$ cat config.mk
export PLATFORM = ihp-sg13g2
export DESIGN_NAME = m_muldiv_unit
export DESIGN_NICKNAME = d
export VERILOG_FILES = /design/src/rtl/m_muldiv_pkg.sv /design/src/rtl/m_muldiv_step.sv /design/src/rtl/m_muldiv_unit.sv
export SDC_FILE = /design/constraint.sdc
export NUM_CORES = 1
export LEC_CHECK = 0
export BUFFER_PORTS_ARGS = -buffer_cell sg13g2_buf_4
export CAP_MARGIN = 20
export CORE_MARGIN = 20
export CORE_UTILIZATION = 25
export CTS_CLUSTER_SIZE = 5
export DETAILED_ROUTE_END_ITERATION = 16
export HOLD_SLACK_MARGIN = 0.08
export PLACE_DENSITY = 0.41
export SYNTH_ARGS = -nofsm -noshare
export SYNTH_HDL_FRONTEND = slang
export SYNTH_HIERARCHICAL = 1
export SYNTH_SLANG_ARGS = --single-unit
$ cat constraint.sdc
create_clock -name w_clk -period 6.1 [get_ports w_clk]
set_clock_uncertainty 0.05 [all_clocks]
set_input_delay 1.22 -clock w_clk [delete_from_list [all_inputs] [get_ports w_clk]]
set_output_delay 1.22 -clock w_clk [all_outputs]
set_load 0.01 [all_outputs]
$ cat src/rtl/m_muldiv_pkg.sv
// Shared constants and types for the iterative RV32M multiply/divide unit.
package m_muldiv_pkg;

  // RV32M funct3 encodings
  localparam logic [2:0] F3_MUL    = 3'b000;
  localparam logic [2:0] F3_MULH   = 3'b001;
  localparam logic [2:0] F3_MULHSU = 3'b010;
  localparam logic [2:0] F3_MULHU  = 3'b011;
  localparam logic [2:0] F3_DIV    = 3'b100;
  localparam logic [2:0] F3_DIVU   = 3'b101;
  localparam logic [2:0] F3_REM    = 3'b110;
  localparam logic [2:0] F3_REMU   = 3'b111;

  typedef enum logic [1:0] {
    ST_IDLE = 2'd0,
    ST_CALC = 2'd1,
    ST_DONE = 2'd2
  } state_e;

  // Which iteration the shared step block performs
  typedef enum logic {
    MD_MUL = 1'b0,
    MD_DIV = 1'b1
  } mode_e;

endpackage

$ cat src/rtl/m_muldiv_step.sv
// One combinational iteration, shared by the multiply and divide paths.
// The accumulator is {hi, lo}:
//   multiply: hi = running partial product, lo collects product bits shifted in
//             from hi; i_bit is the current multiplier LSB.
//   divide:   hi = partial remainder, lo = quotient bits; i_bit is the next
//             dividend bit (MSB-first).
module m_muldiv_step
  import m_muldiv_pkg::*;
#(
  parameter int XLEN = 32
) (
  input  logic [2*XLEN-1:0] i_acc,
  input  logic [XLEN-1:0]   i_opnd,
  input  logic              i_bit,
  input  mode_e             i_mode,
  output logic [2*XLEN-1:0] o_acc
);

  logic [XLEN:0] w_sum;
  logic [XLEN:0] w_rem_sh;
  logic [XLEN:0] w_trial;

  // Multiply: conditional add then shift right (carry becomes the new MSB).
  // Divide: shift in dividend bit, trial subtract, restore on borrow.
  always_comb begin
    w_sum    = {1'b0, i_acc[2*XLEN-1:XLEN]} + (i_bit ? {1'b0, i_opnd} : '0);
    w_rem_sh = {i_acc[2*XLEN-1:XLEN], i_bit};
    w_trial  = w_rem_sh - {1'b0, i_opnd};
    if (i_mode == MD_MUL)
      o_acc = {w_sum, i_acc[XLEN-1:1]};
    else if (w_trial[XLEN])
      o_acc = {w_rem_sh[XLEN-1:0], i_acc[XLEN-2:0], 1'b0};
    else
      o_acc = {w_trial[XLEN-1:0], i_acc[XLEN-2:0], 1'b1};
  end

endmodule

$ cat src/rtl/m_muldiv_unit.sv
// Multi-cycle RV32M multiply/divide unit: one bit per cycle, valid/ready on
// both request and response, sign fixup applied on the edge into DONE.
module m_muldiv_unit
  import m_muldiv_pkg::*;
#(
  parameter int XLEN = 32
) (
  input  logic            w_clk,
  input  logic            w_rst_n,
  input  logic            w_req_valid,
  output logic            w_req_ready,
  input  logic [2:0]      w_funct3,
  input  logic [XLEN-1:0] w_in1,
  input  logic [XLEN-1:0] w_in2,
  input  logic            w_flush,
  output logic            w_resp_valid,
  input  logic            w_resp_ready,
  output logic [XLEN-1:0] w_out,
  output logic            w_busy
);

  localparam int CW = $clog2(XLEN) + 1;

  state_e              r_state;
  state_e              w_state_nxt;
  logic [2:0]          r_f3;
  logic                r_neg;
  logic [XLEN-1:0]     r_opa;   // multiplier (shifts right) or dividend (shifts left)
  logic [XLEN-1:0]     r_opb;   // multiplicand or divisor
  logic [XLEN-1:0]     r_out;
  logic [2*XLEN-1:0]   r_acc;
  logic [CW-1:0]       r_cnt;

  logic                w_is_div;
  logic                w_sa;
  logic                w_sb;
  logic                w_sign;
  logic [XLEN-1:0]     w_a_abs;
  logic [XLEN-1:0]     w_b_abs;
  logic                w_dz;
  logic                w_ovf;
  logic                w_special;
  logic [XLEN-1:0]     w_special_res;
  logic                w_accept;
  logic                w_last;
  logic                w_step_bit;
  mode_e               w_mode;
  logic [2*XLEN-1:0]   w_acc_nxt;
  logic [XLEN-1:0]     w_hi;
  logic [XLEN-1:0]     w_lo;
  logic [XLEN-1:0]     w_res;

  // Operand preparation and special-case detection for the accept edge
  always_comb begin
    w_is_div = w_funct3[2];
    w_sa     = w_in1[XLEN-1] & ((w_funct3 == F3_MULH) | (w_funct3 == F3_MULHSU) |
                                (w_funct3 == F3_DIV)  | (w_funct3 == F3_REM));
    w_sb     = w_in2[XLEN-1] & ((w_funct3 == F3_MULH) | (w_funct3 == F3_DIV) |
                                (w_funct3 == F3_REM));
    // remainder follows the dividend; everything else is the xor of operand signs
    w_sign   = (w_funct3 == F3_REM) ? w_sa : (w_sa ^ w_sb);
    w_a_abs  = w_sa ? (-w_in1) : w_in1;
    w_b_abs  = w_sb ? (-w_in2) : w_in2;
    w_dz     = w_is_div & (w_in2 == '0);
    w_ovf    = ((w_funct3 == F3_DIV) | (w_funct3 == F3_REM)) &
               (w_in1 == {1'b1, {(XLEN-1){1'b0}}}) & (&w_in2);
    w_special = w_dz | w_ovf;
    if (w_dz)
      w_special_res = w_funct3[1] ? w_in1 : '1;
    else
      w_special_res = w_funct3[1] ? '0 : w_in1;
    w_accept = w_req_valid & (r_state == ST_IDLE) & ~w_flush;
    w_last   = (r_state == ST_CALC) & (r_cnt == CW'(1));
  end

  assign w_step_bit = r_f3[2] ? r_opa[XLEN-1] : r_opa[0];
  assign w_mode     = r_f3[2] ? MD_DIV : MD_MUL;

  m_muldiv_step #(.XLEN(XLEN)) u_step (
    .i_acc  (r_acc),
    .i_opnd (r_opb),
    .i_bit  (w_step_bit),
    .i_mode (w_mode),
    .o_acc  (w_acc_nxt)
  );

  // Final result select with sign fixup on the last iteration's output.
  // High half of a 2*XLEN negate is ~hi plus the carry out of ~lo + 1.
  always_comb begin
    w_hi = w_acc_nxt[2*XLEN-1:XLEN];
    w_lo = w_acc_nxt[XLEN-1:0];
    case (r_f3)
      F3_MUL:                         w_res = w_lo;
      F3_MULH, F3_MULHSU, F3_MULHU:   w_res = r_neg ? (~w_hi + XLEN'(w_lo == '0)) : w_hi;
      F3_DIV, F3_DIVU:                w_res = r_neg ? (-w_lo) : w_lo;
      default:                        w_res = r_neg ? (-w_hi) : w_hi;
    endcase
  end

  // State register
  always_ff @(posedge w_clk or negedge w_rst_n) begin
    if (!w_rst_n) r_state <= ST_IDLE;
    else          r_state <= w_state_nxt;
  end

  // Next-state logic; flush overrides everything
  always_comb begin
    w_state_nxt = r_state;
    case (r_state)
      ST_IDLE: if (w_accept) w_state_nxt = w_special ? ST_DONE : ST_CALC;
      ST_CALC: if (r_cnt == CW'(1)) w_state_nxt = ST_DONE;
      ST_DONE: if (w_resp_ready) w_state_nxt = ST_IDLE;
      default: w_state_nxt = ST_IDLE;
    endcase
    if (w_flush) w_state_nxt = ST_IDLE;
  end

  // Datapath: load on accept, iterate in CALC, capture result on last step
  always_ff @(posedge w_clk or negedge w_rst_n) begin
    if (!w_rst_n) begin
      r_f3  <= '0;
      r_neg <= 1'b0;
      r_opa <= '0;
      r_opb <= '0;
      r_out <= '0;
      r_acc <= '0;
      r_cnt <= '0;
    end else if (w_accept) begin
      r_f3  <= w_funct3;
      r_neg <= w_sign;
      r_opa <= w_is_div ? w_a_abs : w_b_abs;
      r_opb <= w_is_div ? w_b_abs : w_a_abs;
      r_acc <= '0;
      r_cnt <= CW'(XLEN);
      if (w_special) r_out <= w_special_res;
    end else if ((r_state == ST_CALC) && !w_flush) begin
      r_acc <= w_acc_nxt;
      r_cnt <= r_cnt - CW'(1);
      r_opa <= r_f3[2] ? (r_opa << 1) : (r_opa >> 1);
      if (w_last) r_out <= w_res;
    end
  end

  assign w_req_ready  = (r_state == ST_IDLE);
  assign w_busy       = (r_state != ST_IDLE);
  assign w_resp_valid = (r_state == ST_DONE);
  assign w_out        = r_out;

endmodule
$ cat ihp-sg13g2_excerpts/config.mk
# From ihp-sg13g2/config.mk (excerpt)
# A value set with ?= is a default, which the design's own settings replace.
export DONT_USE_CELLS += \
sg13g2_lgcp_1 \
sg13g2_sighold \
sg13g2_slgcp_1 \
sg13g2_dfrbp_2
export CORE_MARGIN ?= 17.5
export PLACE_DENSITY ?= 0.65
export MIN_ROUTING_LAYER    ?= Metal2
export MAX_ROUTING_LAYER    ?= Metal5
$ cat ihp-sg13g2_excerpts/tech.lef
# From ihp-sg13g2/lef/sg13g2_tech.lef (excerpt)
LAYER Metal2
  TYPE ROUTING ;
  DIRECTION VERTICAL ;
  PITCH 0.48 ;
  WIDTH 0.20 ;
END Metal2
LAYER Metal3
  TYPE ROUTING ;
  DIRECTION HORIZONTAL ;
  PITCH 0.42 ;
  WIDTH 0.20 ;
END Metal3
LAYER Metal4
  TYPE ROUTING ;
  DIRECTION VERTICAL ;
  PITCH 0.48 ;
  WIDTH 0.20 ;
END Metal4
LAYER Metal5
  TYPE ROUTING ;
  DIRECTION HORIZONTAL ;
  PITCH 0.42 ;
  WIDTH 0.20 ;
END Metal5
# From ihp-sg13g2/lef/sg13g2_stdcell.lef (excerpt)
SITE CoreSite
  CLASS CORE ;
  SIZE 0.48 BY 3.78 ;
END CoreSite
$ cat ihp-sg13g2_excerpts/setRC.tcl
# From ihp-sg13g2/setRC.tcl (excerpt)
# kohm/um and pF/um, for estimates until the routed wires are extracted.
set_layer_rc -layer Metal2 -resistance 2.53519E-03 -capacitance 1.69121E-04
set_layer_rc -layer Metal3 -resistance 1.54329E-03 -capacitance 1.82832E-04
set_layer_rc -layer Metal4 -resistance 6.31424E-04 -capacitance 1.66454E-04
set_layer_rc -layer Metal5 -resistance 6.84051E-04 -capacitance 8.57431E-05
set_wire_rc -signal -resistance 2.07259E-03 -capacitance 1.73072E-04
set_wire_rc -clock -resistance 2.48603E-03 -capacitance 1.44812E-04
$ cat ihp-sg13g2_excerpts/cells.lib
/* An excerpt, not the whole library; the values are those that the flow read. Cells: for some kinds
   of gate, the type with the most instances after synthesis. It also covers part of the worst setup
   path after synthesis. Some of that path's arcs have their delay table, with only the index points
   near the path's slews and loads. Where several tables fit an arc's edges, the slowest sets its
   delay; tables that set no delay on this path are left out. The other tables are samples, cut to
   their first index points. Everything else is left out. */
/* ihp-sg13g2/lib/sg13g2_stdcell_typ_1p20V_25C.lib */
library (sg13g2_stdcell_typ_1p20V_25C) {
  delay_model : table_lookup;
  capacitive_load_unit (1,pf);
  leakage_power_unit : "1pW";
  time_unit : "1ns";
  voltage_unit : "1V";
  nom_temperature : 25;
  nom_voltage : 1.2;
  operating_conditions (sg13g2_stdcell_typ_1p20V_25C) {
    process : 1;
    temperature : 25;
    voltage : 1.2;
  }
  power_lut_template (POWER_7x7ds1) {
    variable_1 : input_transition_time;
    variable_2 : total_output_net_capacitance;
  }
  lu_table_template (TIMING_DELAY_7x7ds1) {
    variable_1 : input_net_transition;
    variable_2 : total_output_net_capacitance;
  }
  cell (sg13g2_a21oi_1) {
    area : 9.072;
    cell_leakage_power : 114.477;
    pin (Y) {
      direction : "output";
      function : "!((A1*A2)+B1)";
      max_capacitance : 0.3;
      internal_power () {
        related_pin : "B1";
        rise_power (POWER_7x7ds1) {
          index_1 ("0.0186, 0.0966");
          index_2 ("0.001, 0.0234");
          values ( \
            "0.00220478, 0.00264468", \
            "0.00214634, 0.00240001" \
          );
        }
      }
    }
    pin (A1) {
      direction : "input";
      capacitance : 0.00301392;
    }
    pin (A2) {
      direction : "input";
      capacitance : 0.00304949;
    }
    pin (B1) {
      direction : "input";
      capacitance : 0.00287829;
    }
  }
  cell (sg13g2_a221oi_1) {
    area : 14.5152;
    pin (Y) {
      direction : "output";
      function : "!((A1*A2)+(B1*B2)+C1)";
      max_capacitance : 0.3;
      timing () {
        related_pin : "A2";
        timing_sense : negative_unate;
        timing_type : combinational;
        when : "(A1 * !B1 * !B2 * !C1)";
        cell_fall (TIMING_DELAY_7x7ds1) {
          index_1 ("0.0186, 0.0966");
          index_2 ("0.001, 0.0234");
          values ( \
            "0.0552026, 0.155315", \
            "0.0883934, 0.192661" \
          );
        }
      }
    }
    pin (A1) {
      direction : "input";
      capacitance : 0.00296655;
    }
    pin (A2) {
      direction : "input";
      capacitance : 0.00300247;
    }
    pin (B1) {
      direction : "input";
      capacitance : 0.00292453;
    }
    pin (B2) {
      direction : "input";
      capacitance : 0.00302059;
    }
    pin (C1) {
      direction : "input";
      capacitance : 0.0028559;
    }
  }
  cell (sg13g2_buf_1) {
    area : 7.2576;
    cell_leakage_power : 110.317;
    pin (X) {
      direction : "output";
      function : "A";
      max_capacitance : 0.3;
      timing () {
        related_pin : "A";
        timing_sense : positive_unate;
        timing_type : combinational;
        cell_rise (TIMING_DELAY_7x7ds1) {
          index_1 ("0.0186, 0.0966, 0.174, 0.3294");
          index_2 ("0.001, 0.0234, 0.039");
          values ( \
            "0.0497009, 0.115315, 0.158891", \
            "0.0829743, 0.149228, 0.192875", \
            "0.103788, 0.170779, 0.214343", \
            "0.132908, 0.202704, 0.246186" \
          );
        }
      }
    }
    pin (A) {
      direction : "input";
      capacitance : 0.00226339;
    }
  }
  cell (sg13g2_nand2_1) {
    area : 7.2576;
    cell_leakage_power : 81.2456;
    pin (Y) {
      direction : "output";
      function : "!(A*B)";
      max_capacitance : 0.3;
    }
    pin (A) {
      direction : "input";
      capacitance : 0.00288593;
    }
    pin (B) {
      direction : "input";
      capacitance : 0.00297812;
    }
  }
  cell (sg13g2_nor2_1) {
    area : 7.2576;
    cell_leakage_power : 82.9235;
    pin (Y) {
      direction : "output";
      function : "!(A+B)";
      max_capacitance : 0.3;
      timing () {
        related_pin : "A";
        timing_sense : negative_unate;
        timing_type : combinational;
        cell_rise (TIMING_DELAY_7x7ds1) {
          index_1 ("0.0186, 0.0966");
          index_2 ("0.001, 0.0234");
          values ( \
            "0.0419479, 0.172917", \
            "0.0656106, 0.20404" \
          );
        }
      }
    }
    pin (A) {
      direction : "input";
      capacitance : 0.00304068;
    }
    pin (B) {
      direction : "input";
      capacitance : 0.00291906;
    }
  }
  cell (sg13g2_o21ai_1) {
    area : 9.072;
    cell_leakage_power : 126.64;
    pin (Y) {
      direction : "output";
      function : "!((A1+A2)*B1)";
      max_capacitance : 0.3;
      timing () {
        related_pin : "A1";
        timing_sense : negative_unate;
        timing_type : combinational;
        cell_fall (TIMING_DELAY_7x7ds1) {
          index_1 ("0.0186, 0.0966, 0.174, 0.3294");
          index_2 ("0.001, 0.0234");
          values ( \
            "0.0463427, 0.141384", \
            "0.0732122, 0.176555", \
            "0.089886, 0.206298", \
            "0.11147, 0.254549" \
          );
        }
      }
      internal_power () {
        related_pin : "B1";
        rise_power (POWER_7x7ds1) {
          index_1 ("0.0186, 0.0966, 0.174");
          index_2 ("0.001, 0.0234, 0.039");
          values ( \
            "0.00172614, 0.00224959, 0.00224182", \
            "0.00156982, 0.00200902, 0.00204874", \
            "0.00172095, 0.00186158, 0.00200056" \
          );
        }
      }
    }
    pin (A1) {
      direction : "input";
      capacitance : 0.00337155;
    }
    pin (A2) {
      direction : "input";
      capacitance : 0.0033406;
    }
    pin (B1) {
      direction : "input";
      capacitance : 0.00320963;
    }
  }
}
The excerpt's cells in the synthesized netlist.
Instances and area: buf_1 (count 263, total area 1908.7 um2); o21ai_1 (count 255, total area 2313.4 um2); nand2_1 (count 242, total area 1756.3 um2); a21oi_1 (count 240, total area 2177.3 um2); nor2_1 (count 231, total area 1676.5 um2); a221oi_1 (count 64, total area 929.0 um2); other types (30) (count 1355, total area 21810.8 um2); total (count 2650, total area 32572.0 um2).

Slew, load and delay along the worst setup path after synthesis. OpenSTA, ideal clock, no wires.

Path kind: reg2reg. Clock arrival at the launching flip-flop: 0.0000 ns.

Arc by arc: dfrbpq_1 (timing arc CLK->Q, transitions rise->rise, slew at the input 0.0000 ns, output load 0.0046 pF, cell delay 0.1578 ns, arrival at the output 0.1578 ns); buf_1 (timing arc A->X, transitions rise->rise, slew at the input 0.0309 ns, output load 0.0109 pF, cell delay 0.0839 ns, arrival at the output 0.2417 ns); buf_2 (timing arc A->X, transitions rise->rise, slew at the input 0.0543 ns, output load 0.0276 pF, cell delay 0.1143 ns, arrival at the output 0.3560 ns); buf_1 (timing arc A->X, transitions rise->rise, slew at the input 0.0676 ns, output load 0.0258 pF, cell delay 0.1433 ns, arrival at the output 0.4993 ns); buf_1 (timing arc A->X, transitions rise->rise, slew at the input 0.1135 ns, output load 0.0284 pF, cell delay 0.1678 ns, arrival at the output 0.6671 ns); mux2_1 (timing arc S->X, transitions rise->fall, slew at the input 0.1241 ns, output load 0.0036 pF, cell delay 0.1870 ns, arrival at the output 0.8542 ns); buf_4 (timing arc A->X, transitions fall->fall, slew at the input 0.0371 ns, output load 0.0187 pF, cell delay 0.0837 ns, arrival at the output 0.9378 ns); nor2b_1 (timing arc A->Y, transitions fall->rise, slew at the input 0.0299 ns, output load 0.0138 pF, cell delay 0.1154 ns, arrival at the output 1.0532 ns); a21oi_2 (timing arc A1->Y, transitions rise->fall, slew at the input 0.1316 ns, output load 0.0112 pF, cell delay 0.0982 ns, arrival at the output 1.1514 ns); o21ai_1 (timing arc A1->Y, transitions fall->rise, slew at the input 0.0697 ns, output load 0.0065 pF, cell delay 0.1245 ns, arrival at the output 1.2759 ns); o21ai_1 (timing arc A1->Y, transitions rise->fall, slew at the input 0.1030 ns, output load 0.0026 pF, cell delay 0.0819 ns, arrival at the output 1.3578 ns); buf_2 (timing arc A->X, transitions fall->fall, slew at the input 0.0463 ns, output load 0.0206 pF, cell delay 0.1005 ns, arrival at the output 1.4583 ns); [12 not listed]; xnor2_1 (timing arc B->Y, transitions fall->rise, slew at the input 0.0337 ns, output load 0.0031 pF, cell delay 0.0652 ns, arrival at the output 2.9956 ns); a21oi_1 (timing arc A2->Y, transitions rise->fall, slew at the input 0.0633 ns, output load 0.0022 pF, cell delay 0.0657 ns, arrival at the output 3.0613 ns); buf_1 (timing arc A->X, transitions fall->fall, slew at the input 0.0540 ns, output load 0.0235 pF, cell delay 0.1236 ns, arrival at the output 3.1850 ns); or3_1 (timing arc A->X, transitions fall->fall, slew at the input 0.0803 ns, output load 0.0022 pF, cell delay 0.1585 ns, arrival at the output 3.3434 ns); buf_1 (timing arc A->X, transitions fall->fall, slew at the input 0.0323 ns, output load 0.0082 pF, cell delay 0.0762 ns, arrival at the output 3.4196 ns); or4_1 (timing arc A->X, transitions fall->fall, slew at the input 0.0356 ns, output load 0.0022 pF, cell delay 0.1968 ns, arrival at the output 3.6165 ns); buf_1 (timing arc A->X, transitions fall->fall, slew at the input 0.0397 ns, output load 0.0207 pF, cell delay 0.1105 ns, arrival at the output 3.7270 ns); nor2_1 (timing arc A->Y, transitions fall->rise, slew at the input 0.0722 ns, output load 0.0155 pF, cell delay 0.1461 ns, arrival at the output 3.8731 ns); nand4_1 (timing arc C->Y, transitions rise->fall, slew at the input 0.1474 ns, output load 0.0033 pF, cell delay 0.1357 ns, arrival at the output 4.0088 ns); o21ai_1 (timing arc A1->Y, transitions fall->rise, slew at the input 0.0844 ns, output load 0.0030 pF, cell delay 0.1055 ns, arrival at the output 4.1143 ns); a221oi_1 (timing arc A2->Y, transitions rise->fall, slew at the input 0.0719 ns, output load 0.0030 pF, cell delay 0.0869 ns, arrival at the output 4.2012 ns); a221oi_1 (timing arc A2->Y, transitions fall->rise, slew at the input 0.0730 ns, output load 0.0014 pF, cell delay 0.1434 ns, arrival at the output 4.3445 ns).

Arrival time: 4.3445 ns. Required time: 5.9120 ns. Slack: 1.5674 ns.

==> metrics.txt <==
CTS tree=built; outcome=finished, violations left; worst hold path depth=2; Mean Syn Cell Area=12.3 sq um; PostCTS Resize Cnt=0; fmax=0.177 GHz; Slew Limit Headroom=0.586; DRC violation count after routing=0; Final period util=0.924; Critical R2R Capture=w_out[16]; setup bufs post-CTS=0; Metal4 WL=5740 microns; Post-DRT Antenna Nets=0; R2R Setup Slk=0.46 ns; final net count=2779; DR top layer=Metal5; Final Critical Period=5.64 ns; Iteration-0 DRC Markers=1339; syn_nets=2722; top cell type's share of synthesized area=0.259; Arr. time, crit path=5.76 ns; power density over cell area=200 nW/um^2; port bufs=106; CTS root buf=buf_16; iteration count of the initial detailed-routing pass=4; Syn Inst Count=2650; number of global-route vias before repair=19021; clk sinks=172; Final Hold Fails=0; CTS Buffer Depth=3; Final setup viols=0; TNS Setup=0 ns; Die Ht=401 microns; die area=161000 sq um; CP endpoint kind=flip-flop; largest net degree at the start of global routing=17; Pins Over Slew Limit=0; Tot GR Track Use=0.0863; fraction of layout cells with a size suffix above 1=0.0651; Vias=19359; R2R depth=26; initial antenna violation count=0; # IOs=107; violated checks=fanout limit; Final HPWL DP=89800 microns; H-tree depth=5; pins over their fanout limit=1; RSZ-0062 raised after global routing=false; Top FF cell, synth=dfrbpq_1; Row Count=94; Metal3 wire len=51100 microns; routability cong.=0.568; reg2reg start=r_f3[2]; worst hold path type=reg2reg; Yosys warning count=4; per-cell routed wire length=39.7 microns; vias per inst=7.13; cts bufs inserted=49; synthesis-to-layout area growth=8.00%; Worst Tran Pin Value=1.04 ns; WHS Endpoint=w_out[18]; Die W=401 microns; Synth area leaders=dfrbpq_1, o21ai_1, a21oi_1; Clock Latency Late Sink=0.30 ns; CP startpoint kind=flip-flop; unique cell type count in the Yosys netlist=36; Initial Util=0.254; Metal2 wire length=50600 microns; most area-hungry cell type in the Yosys netlist=dfrbpq_1; critical path data required time=6.22 ns; Synth Register Bits=172; routed wire length=108000 microns; Max Cap Violations=0; Setup CP Type=reg2reg; Well-Tap Cells=0; first-pass GRT wire length=155000 microns; diode count=0; Cell Area, Synth=32600 sq um; fill cell count=8938; Core Footprint=128000 sq um; Leak=5.94 uW; Worst Hold Launch=w_out[18]; clk slew on worst S/H paths=0.02 ns; Max VDD drop=0.00684 V; total power=7050 uW; grt total ovfl=0; crit-path max FO=8; sequential area share after synthesis=0.259; hold buffers post-CTS=0
==> how the worst max path moves through the flow <==
stage	from	to	slack, ns	depth (start not counted)
floorplan	r_f3[2]	w_out[30]	1.57	35
global placement	r_f3[2]	w_out[16]	0.78	26
detailed placement	r_f3[2]	w_out[16]	0.61	26
CTS	r_f3[2]	w_out[16]	0.57	26
global route	r_f3[2]	w_out[16]	0.13	26
finish	r_f3[2]	w_out[16]	0.46	26
==> state kept, by name, indices dropped and copies added, names as in the netlist <==
signal and flops:
r_opb 32, r_cnt 6, r_neg 1, r_opa 32, r_f3 3, r_state 2, r_acc 64, w_out 32
==> layer usage <==
| layer | GRT usage | up-vias |
|---|---|---|
| Metal4 | 0.00551 | 23 |
| Metal2 | 0.197 | 9292 |
| Metal5 | 0.000656 | - |
| Metal3 | 0.147 | 774 |
| Metal1 | - | 9270 |
==> critical path: stages, from the launching register on <==
cell	delay [ns]
dfrbpq_1	0.22
mux2_1	0.17
nor2b_1	0.07
a221oi_1	0.19
o21ai_1	0.11
o21ai_1	0.35
o21ai_1	0.15
a21o_2	0.18
a21oi_1	0.08
a221oi_1	0.07
a221oi_1	0.32
nor4_1	0.14
nor4_1	0.26
a21oi_1	0.15
nor4_2	0.27
buf_1	0.24
buf_1	0.20
nor2_1	0.08
xnor2_1	0.09
a21oi_1	0.13
nor4_1	0.84
buf_1	0.30
nor3_1	0.08
nor3_1	0.19
nand4_1	0.26
o21ai_1	0.23
o21ai_1	0.09
==> stage by stage <==
| step | cells | cell area (sq um) | hold slack, ns | utilization | setup WS [ns] |
|---|---|---|---|---|---|
| 3_5_place_dp | 2656 | 32900 | 0.233 | 0.257 | 0.614 |
| 3_3_place_gp | 2656 | 32900 | 0.232 | 0.257 | 0.781 |
| 2_1_floorplan | 2650 | 32600 | 0.210 | - | 1.57 |
| 5_1_grt | 2717 | 35200 | 0.262 | 0.275 | 0.129 |
| 4_1_cts | 2717 | 35200 | 0.245 | 0.275 | 0.573 |
| 6_report | 2717 | 35200 | 0.244 | 0.275 | 0.461 |
==> final cells by class <==
| cell class | instances | area (sq um) | area share |
|---|---|---|---|
| clock buffers | 49 | 2220 | 0.0632 |
| clock inverters | 12 | 65.3 | 0.00186 |
| inverters | 138 | 753 | 0.0214 |
| multi-input cells | 1978 | 20300 | 0.576 |
| flip-flops and latches | 172 | 8430 | 0.240 |
| repair buffers | 368 | 3440 | 0.0978 |
==> synth_stat cells (69+ instances only) <==
library cell    n
o21ai_1       255
mux2_1         82
nor2_1        231
and2_1         70
a21oi_1       240
nand2_1       242
buf_1         263
dfrbpq_1      172
xnor2_1       144
a22oi_1        99
nor3_1         69
inv_1         137
==> cell families after synthesis <==
group,count (synthesis),share of synthesized area
AOI/OAI and AO/OA,703,0.217
xor gates and xnor gates,203,0.0905
buffers and inverters,500,0.119
DFF,172,0.259
muxes,82,0.0457
and+or+nand+nor,990,0.269
==> placed cells by master (no fill, tap or decap), types with 42 or more instances in the layout <==
cell | synthesis | final
a22oi_1 | 99 | 99
nand2b_1 | 53 | 53
inv_1 | 137 | 149
nor2b_1 | 42 | 42
nor4_1 | 54 | 54
xor2_1 | 59 | 59
mux2_1 | 82 | 82
nand2_1 | 242 | 242
and2_1 | 70 | 70
a221oi_1 | 64 | 64
xnor2_1 | 144 | 144
a21oi_1 | 240 | 240
dfrbpq_1 | 172 | 172
buf_4 | 17 | 106
nand3_1 | 67 | 67
buf_16 | 1 | 49
o21ai_1 | 255 | 255
nor3_1 | 69 | 69
nor2_1 | 231 | 231
nand4_1 | 46 | 46
buf_1 | 263 | 261
==> report_power, final <==
group	internal (uW)	switching (uW)	total (uW)
sequential	1970	284	2250
clock	1170	480	1660
combinational	1120	2020	3140
Power figures use the tool's default switching activity.
